==> src/rtl/pcs_8b10b_pkg.sv <==
// Shared 8b/10b definitions: disparity constants, well-known code-groups and
// the sub-block disparity rules used by the receive decoder.
package pcs_8b10b_pkg;

  localparam logic RD_NEG = 1'b0;
  localparam logic RD_POS = 1'b1;

  localparam logic [9:0] K28_5_RDN = 10'h0FA;
  localparam logic [9:0] K28_5_RDP = 10'h305;
  localparam logic [9:0] D16_2_RDN = 10'h1B5;
  localparam logic [9:0] D16_2_RDP = 10'h245;

  typedef enum logic [1:0] {
    DISP_NEU = 2'd0,
    DISP_POS = 2'd1,
    DISP_NEG = 2'd2
  } disp_e;

  // 000111 and 111000 are balanced but still steer RD to a definite sign.
  function automatic disp_e disp6(input logic [5:0] sb);
    logic [2:0] ones;
    ones = '0;
    for (int i = 0; i < 6; i++) ones = ones + 3'(sb[i]);
    if (ones > 3'd3 || sb == 6'b000111) return DISP_POS;
    if (ones < 3'd3 || sb == 6'b111000) return DISP_NEG;
    return DISP_NEU;
  endfunction

  function automatic disp_e disp4(input logic [3:0] sb);
    logic [2:0] ones;
    ones = '0;
    for (int i = 0; i < 4; i++) ones = ones + 3'(sb[i]);
    if (ones > 3'd2 || sb == 4'b0011) return DISP_POS;
    if (ones < 3'd2 || sb == 4'b1100) return DISP_NEG;
    return DISP_NEU;
  endfunction

endpackage

==> src/rtl/pcs_dec_6b5b.sv <==
// 6b -> 5b sub-block lookup (abcdei, a at bit 5), both RD columns accepted.
module pcs_dec_6b5b (
  input  logic [5:0] sb6,
  output logic [4:0] x,
  output logic       valid,
  output logic       is_k28
);

  always_comb begin
    x      = '0;
    valid  = 1'b1;
    is_k28 = 1'b0;
    unique case (sb6)
      6'b100111, 6'b011000: x = 5'd0;
      6'b011101, 6'b100010: x = 5'd1;
      6'b101101, 6'b010010: x = 5'd2;
      6'b110001:            x = 5'd3;
      6'b110101, 6'b001010: x = 5'd4;
      6'b101001:            x = 5'd5;
      6'b011001:            x = 5'd6;
      6'b111000, 6'b000111: x = 5'd7;
      6'b111001, 6'b000110: x = 5'd8;
      6'b100101:            x = 5'd9;
      6'b010101:            x = 5'd10;
      6'b110100:            x = 5'd11;
      6'b001101:            x = 5'd12;
      6'b101100:            x = 5'd13;
      6'b011100:            x = 5'd14;
      6'b010111, 6'b101000: x = 5'd15;
      6'b011011, 6'b100100: x = 5'd16;
      6'b100011:            x = 5'd17;
      6'b010011:            x = 5'd18;
      6'b110010:            x = 5'd19;
      6'b001011:            x = 5'd20;
      6'b101010:            x = 5'd21;
      6'b011010:            x = 5'd22;
      6'b111010, 6'b000101: x = 5'd23;
      6'b110011, 6'b001100: x = 5'd24;
      6'b100110:            x = 5'd25;
      6'b010110:            x = 5'd26;
      6'b110110, 6'b001001: x = 5'd27;
      6'b001110:            x = 5'd28;
      6'b101110, 6'b010001: x = 5'd29;
      6'b011110, 6'b100001: x = 5'd30;
      6'b101011, 6'b010100: x = 5'd31;
      6'b001111, 6'b110000: begin
        x      = 5'd28;
        is_k28 = 1'b1;
      end
      default: valid = 1'b0;
    endcase
  end

endmodule

==> src/rtl/pcs_decoder_10b8b.sv <==
// 1000BASE-X receive 10b/8b decoder: one-cycle registered decode with running
// disparity tracking, error flags and a saturating error counter.
module pcs_decoder_10b8b
  import pcs_8b10b_pkg::*;
#(
  parameter int   ERR_CNT_W = 8,
  parameter logic RD_INIT   = 1'b0
) (
  input  logic                 clk,
  input  logic                 reset,
  input  logic                 cg_valid,
  input  logic [9:0]           code_group,
  input  logic                 err_clear,
  output logic [7:0]           data_out,
  output logic                 data_valid,
  output logic                 is_k,
  output logic                 comma,
  output logic                 code_err,
  output logic                 disp_err,
  output logic                 rd,
  output logic [ERR_CNT_W-1:0] err_cnt
);

  logic [4:0] x6;
  logic       v6, k28;
  logic [2:0] y3;
  logic       v4, is_a7;
  logic       dset, kset, grp_k, grp_ce, grp_de, grp_comma;
  logic       rd_mid, rd_new;
  disp_e      d6, d4;
  logic [ERR_CNT_W-1:0] cnt_base;

  logic [7:0]           data_q, data_d;
  logic                 valid_q, valid_d, is_k_q, is_k_d, comma_q, comma_d;
  logic                 code_err_q, code_err_d, disp_err_q, disp_err_d;
  logic                 rd_q, rd_d;
  logic [ERR_CNT_W-1:0] err_cnt_q, err_cnt_d;

  pcs_dec_6b5b u_dec_6b5b (
    .sb6    (code_group[9:4]),
    .x      (x6),
    .valid  (v6),
    .is_k28 (k28)
  );

  // 3b/4b lookup (fghj); A7 is tagged so its x can be qualified below.
  always_comb begin
    y3    = '0;
    v4    = 1'b1;
    is_a7 = 1'b0;
    case (code_group[3:0])
      4'b1011, 4'b0100: y3 = 3'd0;
      4'b1001:          y3 = 3'd1;
      4'b0101:          y3 = 3'd2;
      4'b1100, 4'b0011: y3 = 3'd3;
      4'b1101, 4'b0010: y3 = 3'd4;
      4'b1010:          y3 = 3'd5;
      4'b0110:          y3 = 3'd6;
      4'b1110, 4'b0001: y3 = 3'd7;
      4'b0111, 4'b1000: begin
        y3    = 3'd7;
        is_a7 = 1'b1;
      end
      default: v4 = 1'b0;
    endcase
  end

  always_comb begin
    dset      = x6 inside {5'd11, 5'd13, 5'd14, 5'd17, 5'd18, 5'd20};
    kset      = x6 inside {5'd23, 5'd27, 5'd28, 5'd29, 5'd30};
    grp_ce    = !v6 || !v4 || (is_a7 && !dset && !kset);
    grp_k     = k28 || (is_a7 && kset);
    grp_comma = (code_group[9:3] == 7'b0011111) || (code_group[9:3] == 7'b1100000);

    d6     = disp6(code_group[9:4]);
    d4     = disp4(code_group[3:0]);
    rd_mid = (d6 == DISP_NEU) ? rd_q : ((d6 == DISP_POS) ? RD_POS : RD_NEG);
    rd_new = (d4 == DISP_NEU) ? rd_mid : ((d4 == DISP_POS) ? RD_POS : RD_NEG);
    grp_de = ((d6 != DISP_NEU) && ((d6 == DISP_POS) == rd_q)) ||
             ((d4 != DISP_NEU) && ((d4 == DISP_POS) == rd_mid));
  end

  always_comb begin
    data_d     = data_q;
    valid_d    = cg_valid;
    is_k_d     = is_k_q;
    comma_d    = comma_q;
    code_err_d = code_err_q;
    disp_err_d = disp_err_q;
    rd_d       = rd_q;
    if (cg_valid) begin
      data_d     = grp_ce ? 8'h00 : {y3, x6};
      is_k_d     = grp_k && !grp_ce;
      comma_d    = grp_comma;
      code_err_d = grp_ce;
      disp_err_d = grp_de;
      rd_d       = rd_new;
    end
    // Clear takes effect first so a same-cycle error leaves a count of one.
    cnt_base  = err_clear ? '0 : err_cnt_q;
    err_cnt_d = cnt_base;
    if (cg_valid && (grp_ce || grp_de) && (cnt_base != '1))
      err_cnt_d = cnt_base + ERR_CNT_W'(1);
  end

  always_ff @(posedge clk) begin
    if (reset) begin
      data_q     <= '0;
      valid_q    <= 1'b0;
      is_k_q     <= 1'b0;
      comma_q    <= 1'b0;
      code_err_q <= 1'b0;
      disp_err_q <= 1'b0;
      rd_q       <= RD_INIT;
      err_cnt_q  <= '0;
    end else begin
      data_q     <= data_d;
      valid_q    <= valid_d;
      is_k_q     <= is_k_d;
      comma_q    <= comma_d;
      code_err_q <= code_err_d;
      disp_err_q <= disp_err_d;
      rd_q       <= rd_d;
      err_cnt_q  <= err_cnt_d;
    end
  end

  assign data_out   = data_q;
  assign data_valid = valid_q;
  assign is_k       = is_k_q;
  assign comma      = comma_q;
  assign code_err   = code_err_q;
  assign disp_err   = disp_err_q;
  assign rd         = rd_q;
  assign err_cnt    = err_cnt_q;

endmodule

==> config.mk <==
export PLATFORM = ihp-sg13g2
export DESIGN_NAME = pcs_decoder_10b8b
export DESIGN_NICKNAME = d
export VERILOG_FILES = /design/src/rtl/pcs_8b10b_pkg.sv /design/src/rtl/pcs_dec_6b5b.sv /design/src/rtl/pcs_decoder_10b8b.sv
export SDC_FILE = /design/constraint.sdc
export NUM_CORES = 1
export LEC_CHECK = 0
export BUFFER_PORTS_ARGS = -buffer_cell sg13g2_buf_2
export CORE_MARGIN = 20
export CORE_UTILIZATION = 45
export CTS_CLUSTER_SIZE = 6
export DETAILED_ROUTE_END_ITERATION = 7
export GPL_TIMING_DRIVEN = 0
export PLACE_DENSITY = 0.65
export RECOVER_POWER = 25
export SLEW_MARGIN = 20
export SYNTH_ARGS = -nofsm -noshare
export SYNTH_HDL_FRONTEND = slang
export SYNTH_SLANG_ARGS = --single-unit
==> constraint.sdc <==
create_clock -name clk -period 3.6 [get_ports clk]
set_clock_uncertainty 0.15 [all_clocks]
set_input_delay 0.54 -clock clk [delete_from_list [all_inputs] [get_ports clk]]
set_output_delay 0.54 -clock clk [all_outputs]
set_load 0.02 [all_outputs]
==> results_dict.tcl, run 1 <==
set metrics [dict create \
    outcome "finished, final reports clean" \
    share_comb_of_total_power_pct 24.7 \
    worst_slew_pin_slew_ns 0.239 \
    root_buffer "buf_4" \
    cp-startpoint "code_group[8]" \
    grt_pass1_vias 2371 \
    clockBufferDepth 2 \
    die-area_um2 17500 \
    diodes 0 \
    reg2reg_from "err_cnt[0]" \
    dp_hpwl_um 6950 \
    antenna_found_initial 0 \
    wl_metal4_um 351 \
    vias_per_cell 6.16 \
    slew_headroom_pct 90.5 \
    switching_share_pct 23.9 \
    cts_tree "done" \
    critPathArrivalTime_ns 2.58 \
    syn_avg_cell_area_um2 12.8 \
    grt_max_degree 9 \
    drt_iter0_drc 155 \
    cts_sinks 22 \
    synth-main-ff-cell "dfrbpq_1" \
    io_buffers 32 \
    p_int_mw 0.458 \
    power_density_nw_per_um2 134 \
    finalMaxSlewViolations 0 \
    hold_viol 0 \
    instances_no_fill 380 \
    h-tree-depth 2 \
    holdCritPathClass "flop to flop" \
    p_clk_share_pct 17.8 \
    synthCells 298 \
    yosys.area.top_type "dfrbpq_1" \
    start_util_pct 47.9 \
    setup_viol 0 \
    post-route-period-util_pct 73.7 \
    die_height_um 132 \
    ir_drop_v 0.00166 \
    clkLatencyLatePin_ns 0.19 \
    route.vias.total 2340 \
    grt_remaining_overflow 0 \
    final.setup.tns_ns 0 \
    cts_hold_buffers 0 \
    power_leakage_nw 236 \
    wl_metal3_um 4180 \
    switchingPower_mw 0.144 \
    ys_seq_area_share_pct 28.2 \
    drv_cap 0 \
    chipWidth_um 132 \
    maxUsedRoutingLayer "Metal4" \
    fmaxAchievable_ghz 0.377 \
    critPathMaxFanout 8 \
    area_growth_pct 17.4 \
    top_level_ports 36 \
    period_minus_slack_ns 2.65 \
    design.core.area_um2 7970 \
    ys_ff_latch 22 \
    drc 0 \
    cp.required_ns 3.52 \
    gp_congestion 0.495 \
    end_kind "flop" \
    num_rows 23 \
    ant_nets 0 \
    worst_setup_path_start_kind "primary input" \
    drive_above_1_share_pct 12.9 \
    grt_pass1_wl_um 13900 \
    wl_per_cell_um 22.5 \
    cts.clk_slew.worst_paths_ns 0.04 \
    taps 0 \
    yosysTopAreaCellShare_pct 28.2 \
    synth_cell_types 33 \
    cts_resized 0 \
    p_seq_share_pct 57.6 \
    cts_made_buffers 5 \
    dpl.cell_count 373 \
    drt-total-wl_um 8540 \
    synth_warnings 1 \
    dr.pass1.iters 4 \
    synth_area_leaders "dfrbpq_1 (28%), o21ai_1 (10%), a21oi_1 (6.9%)" \
    wl_metal2_um 4010 \
    grt_usage_pct 6.87 \
    drv_fanout 0 \
    critPathKind "primary input to flop" \
    netlist_area_um2 3820 \
    hp-start "data_out[5]" \
    final_nets 394 \
    rsz0062_at_grt "no" \
    cts_setup_buffers 0 \
]
==> state kept, by name, indices dropped and copies added, names as in the netlist <==
signal,count
code_err,1
comma,1
data_out,8
data_valid,1
disp_err,1
err_cnt,8
is_k,1
rd,1
==> worst max-delay path: stages <==
cell and delay [ns]:
buf_2 0.09, buf_8 0.08, buf_1 0.15, inv_2 0.06, buf_1 0.18, nor2_1 0.12
o21ai_1 0.07, nand4_1 0.13, a221oi_1 0.17, buf_4 0.14, buf_1 0.17, and3_1 0.18
buf_8 0.09, buf_16 0.07, buf_1 0.15, or3_1 0.14, a21oi_2 0.06
==> cells in the final DEF (no fill, tap or decap), drive strengths merged <==
cell type,Yosys,final
nand2,25,25
and2,7,7
nor3,9,9
mux2,7,7
or3,9,9
a221oi,5,5
a21o,4,4
nor2b,9,9
or4,1,1
o21ai,43,43
xnor2,4,4
nand4,7,7
nand2b,14,14
nand3,19,19
tiehi,1,22
nor4,2,2
nand3b,1,1
a21oi,31,31
inv,10,12
and3,5,5
buf,25,84
a22oi,12,12
or2,3,3
nor2,23,23
dfrbpq,22,22
==> cells in the mapped netlist (3+ instances only) <==
cell type	instances
o21ai_1	43
a21oi_1	29
nand2_1	25
dfrbpq_1	22
nor2_1	21
nand3_1	19
nand2b_1	14
a22oi_1	12
buf_1	11
nor3_1	9
or3_1	9
and2_1	7
inv_1	7
mux2_1	7
nand4_1	7
nor2b_1	7
a221oi_1	5
and3_1	5
buf_2	5
buf_8	5
a21o_1	4
xnor2_1	4
buf_4	3
inv_2	3
or2_1	3
==> routing by layer <==
| metal | vias up | track usage (%) |
|---|---|---|
| Metal1 | 1220 | - |
| Metal2 | 1048 | 15.5 |
| Metal3 | 72 | 12.3 |
| Metal4 | 0 | 0 |
| Metal5 | - | 0 |
==> cells by family after synthesis <==
| group | share of synthesized area (%) |
|---|---|
| muxes | 3.33 |
| xor gates and xnor gates | 1.52 |
| DFF | 28.2 |
| buffers and inverters | 10.3 |
| other | 0.190 |
| AOI/OAI and AO/OA | 24.5 |
| and+or+nand+nor | 31.9 |
==> per-stage QoR <==
stage               area (um^2)  hold WS, ns  total power [mW]  setup WS, ns  utilization [%]
CTS                        4500        0.155             0.606         0.955             56.5
finish                     4480        0.153             0.602         0.946             56.2
global route               4480        0.166             0.630         0.749             56.2
global placement           4260        0.144             0.490          1.43             53.4
detailed placement         4420        0.143             0.499         0.750             55.5
floorplan                  3970        0.189             0.455          1.68                -
==> power by group through the flow <==
stage	registers (mW)	clock network, mW	logic (mW)
detailed placement	0.351	0	0.148
finish	0.347	0.107	0.148
floorplan	0.355	0	0.0992
global route	0.347	0.120	0.164
CTS	0.347	0.111	0.149
global placement	0.350	0	0.140
==> cell type report <==
class | count | area, um^2
buffer | 25 | 332
timing repair buffer | 54 | 430
fill | 483 | 3490
clock buffer | 5 | 72.6
inverter | 10 | 59.9
multi-input combinational | 240 | 2340
clock inverter | 2 | 10.9
sequential | 22 | 1080
tie | 22 | 160
==> final timing paths <==
| path | end | slack, ns | depth (start not counted) |
|---|---|---|---|
| setup / recovery | err_cnt[6] | 0.95 | 17 |
| hold / removal | data_out[5] | 0.15 | 2 |
| setup reg to reg | err_cnt[2] | 2.10 | 7 |
| hold reg to reg | data_out[5] | 0.15 | 2 |
(Power assumes the default switching activity.)
==> run 2, diff against run 1 <==
==> constraint.sdc (replaced) <==
create_clock -name clk -period 2.5 [get_ports clk]
set_clock_uncertainty 0.15 [all_clocks]
set_input_delay 0.375 -clock clk [delete_from_list [all_inputs] [get_ports clk]]
set_output_delay 0.375 -clock clk [all_outputs]
set_load 0.02 [all_outputs]
==> run 2 against run 1 <==
Clock power up 44%; hold slack about the same; die area unchanged; sequential share of layout area about the same; final cell count unchanged; critical path type unchanged; largest power group unchanged.
==> results_dict.tcl, run 2 (synthesis results as in run 1) <==
set metrics [dict create \
    cp_num_buf_inv 10 \
    final_nets 394 \
    dp_slack_ns -0.185 \
    wl_per_cell_um 22.7 \
    critical_path.most_common_cell "buf_2" \
    power_density_nw_per_um2 194 \
    post-route-period-util_pct 91.2 \
    crit_family "buffers and inverters" \
    diodes 0 \
    gp_congestion 0.495 \
    io_buffers 32 \
    ir_drop_v 0.00239 \
    grt_max_degree 9 \
    place_area_um2 4420 \
    setup_viol 0 \
    cts_made_buffers 5 \
    grt_pass1_vias 2371 \
    period_minus_slack_ns 2.28 \
    outcome "finished, final reports clean" \
    root_buffer "buf_4" \
    critPathArrivalTime_ns 2.20 \
    grt_remaining_overflow 0 \
    cp.required_ns 2.42 \
    clockBufferDepth 2 \
    power_leakage_nw 236 \
    drt-total-wl_um 8620 \
    cts_hold_buffers 0 \
    cts_sinks 22 \
    top_level_ports 36 \
    cts.clk_slew.worst_paths_ns 0.04 \
    cp_slowest_stage_delay_ns 0.17 \
    cts_setup_buffers 0 \
    grt_pass1_wl_um 13900 \
    clkLatencyLatePin_ns 0.19 \
    mostFrequentLayoutCell "o21ai_1" \
    end_kind "flop" \
    final_cell_area_um2 4490 \
    critPathKind "primary input to flop" \
    hold_ws_ns 0.153 \
    chipWidth_um 132 \
    fin_util_pct 56.3 \
    dr.pass1.iters 4 \
    fmaxAchievable_ghz 0.439 \
    hold_viol 0 \
    area_growth_pct 17.6 \
    route.vias.total 2329 \
    holdCritPathClass "flop to flop" \
    design.core.area_um2 7970 \
    cts_resized 0 \
    die_height_um 132 \
    worst_slew_pin_slew_ns 0.241 \
    cts_tree "done" \
    die-area_um2 17500 \
    worst_setup_path_start_kind "primary input" \
    cp_cell_sequence "buf_2 > buf_8 > buf_1 > inv_2 > buf_2 > nor2_1 > o21ai_1 > nand4_1 > a221oi_1 > buf_4 > buf_2 > and3_1 > buf_8 > buf_16 > buf_2 > or3_1 > a21oi_2" \
    drive_above_1_share_pct 13.7 \
    drt_iter0_drc 125 \
    finalMaxSlewViolations 0 \
    dp_hpwl_um 6950 \
    slew_headroom_pct 90.4 \
    drv_cap 0 \
    drv_fanout 0 \
    critPathMaxFanout 8 \
    grt_usage_pct 6.87 \
    ant_nets 0 \
    crit_slowest_cell "a221oi_1" \
    antenna_found_initial 0 \
    num_rows 23 \
    taps 0 \
    drc 0 \
    h-tree-depth 2 \
    rsz0062_at_grt "no" \
    final_cell_mix "o21ai_1 (43), buf_1 (41), buf_2 (29), a21oi_1 (29), nand2_1 (25)" \
    start_util_pct 47.9 \
    vias_per_cell 6.13 \
    fin_ws_ns 0.221 \
]
## run 2: layout make-up
cell class                 instances  area (um^2)
fill                             482         3480
multi-input combinational        240         2340
sequential                        22         1080
timing repair buffer              54          435
buffer                            25          332
tie                               22          160
clock buffer                       5         72.6
inverter                          10         59.9
clock inverter                     2         10.9
## run 2: worst min-delay path: stages, from the launching register on
cell and delay [ns]:
dfrbpq_1 0.18, nand2b_1 0.04, a21oi_1 0.05
## run 2: path summary, 6_finish.rpt
path / start / endpoint / slack, ns / cells after the start
setup / recovery: code_group[8] / err_cnt[6] / 0.22 / 17
hold / removal: data_out[5] / data_out[5] / 0.15 / 2
setup reg to reg: err_cnt[0] / err_cnt[2] / 1.00 / 7
hold reg to reg: data_out[5] / data_out[5] / 0.15 / 2
## run 2: metal layers
metal	vias up	wire length, um	global-route usage [%]
Metal5	-	0	0
Metal4	0	286	0
Metal3	67	4180	12.3
Metal2	1046	4150	15.5
Metal1	1216	-	-
## run 2: where the power goes
group,internal [mW],switching (mW)
Clock,0.0761,0.0778
Combinational,0.0922,0.124
Sequential,0.493,0.00628
Total,0.661,0.208
## run 2: through the flow
stage	power [mW]	TNS [ns]	instances
final	0.869	0	380
after global routing	0.909	0	380
after CTS	0.873	0	380
after detailed placement	0.719	-0.845	373
after global placement	0.706	0	351
after floorplan	0.655	0	319
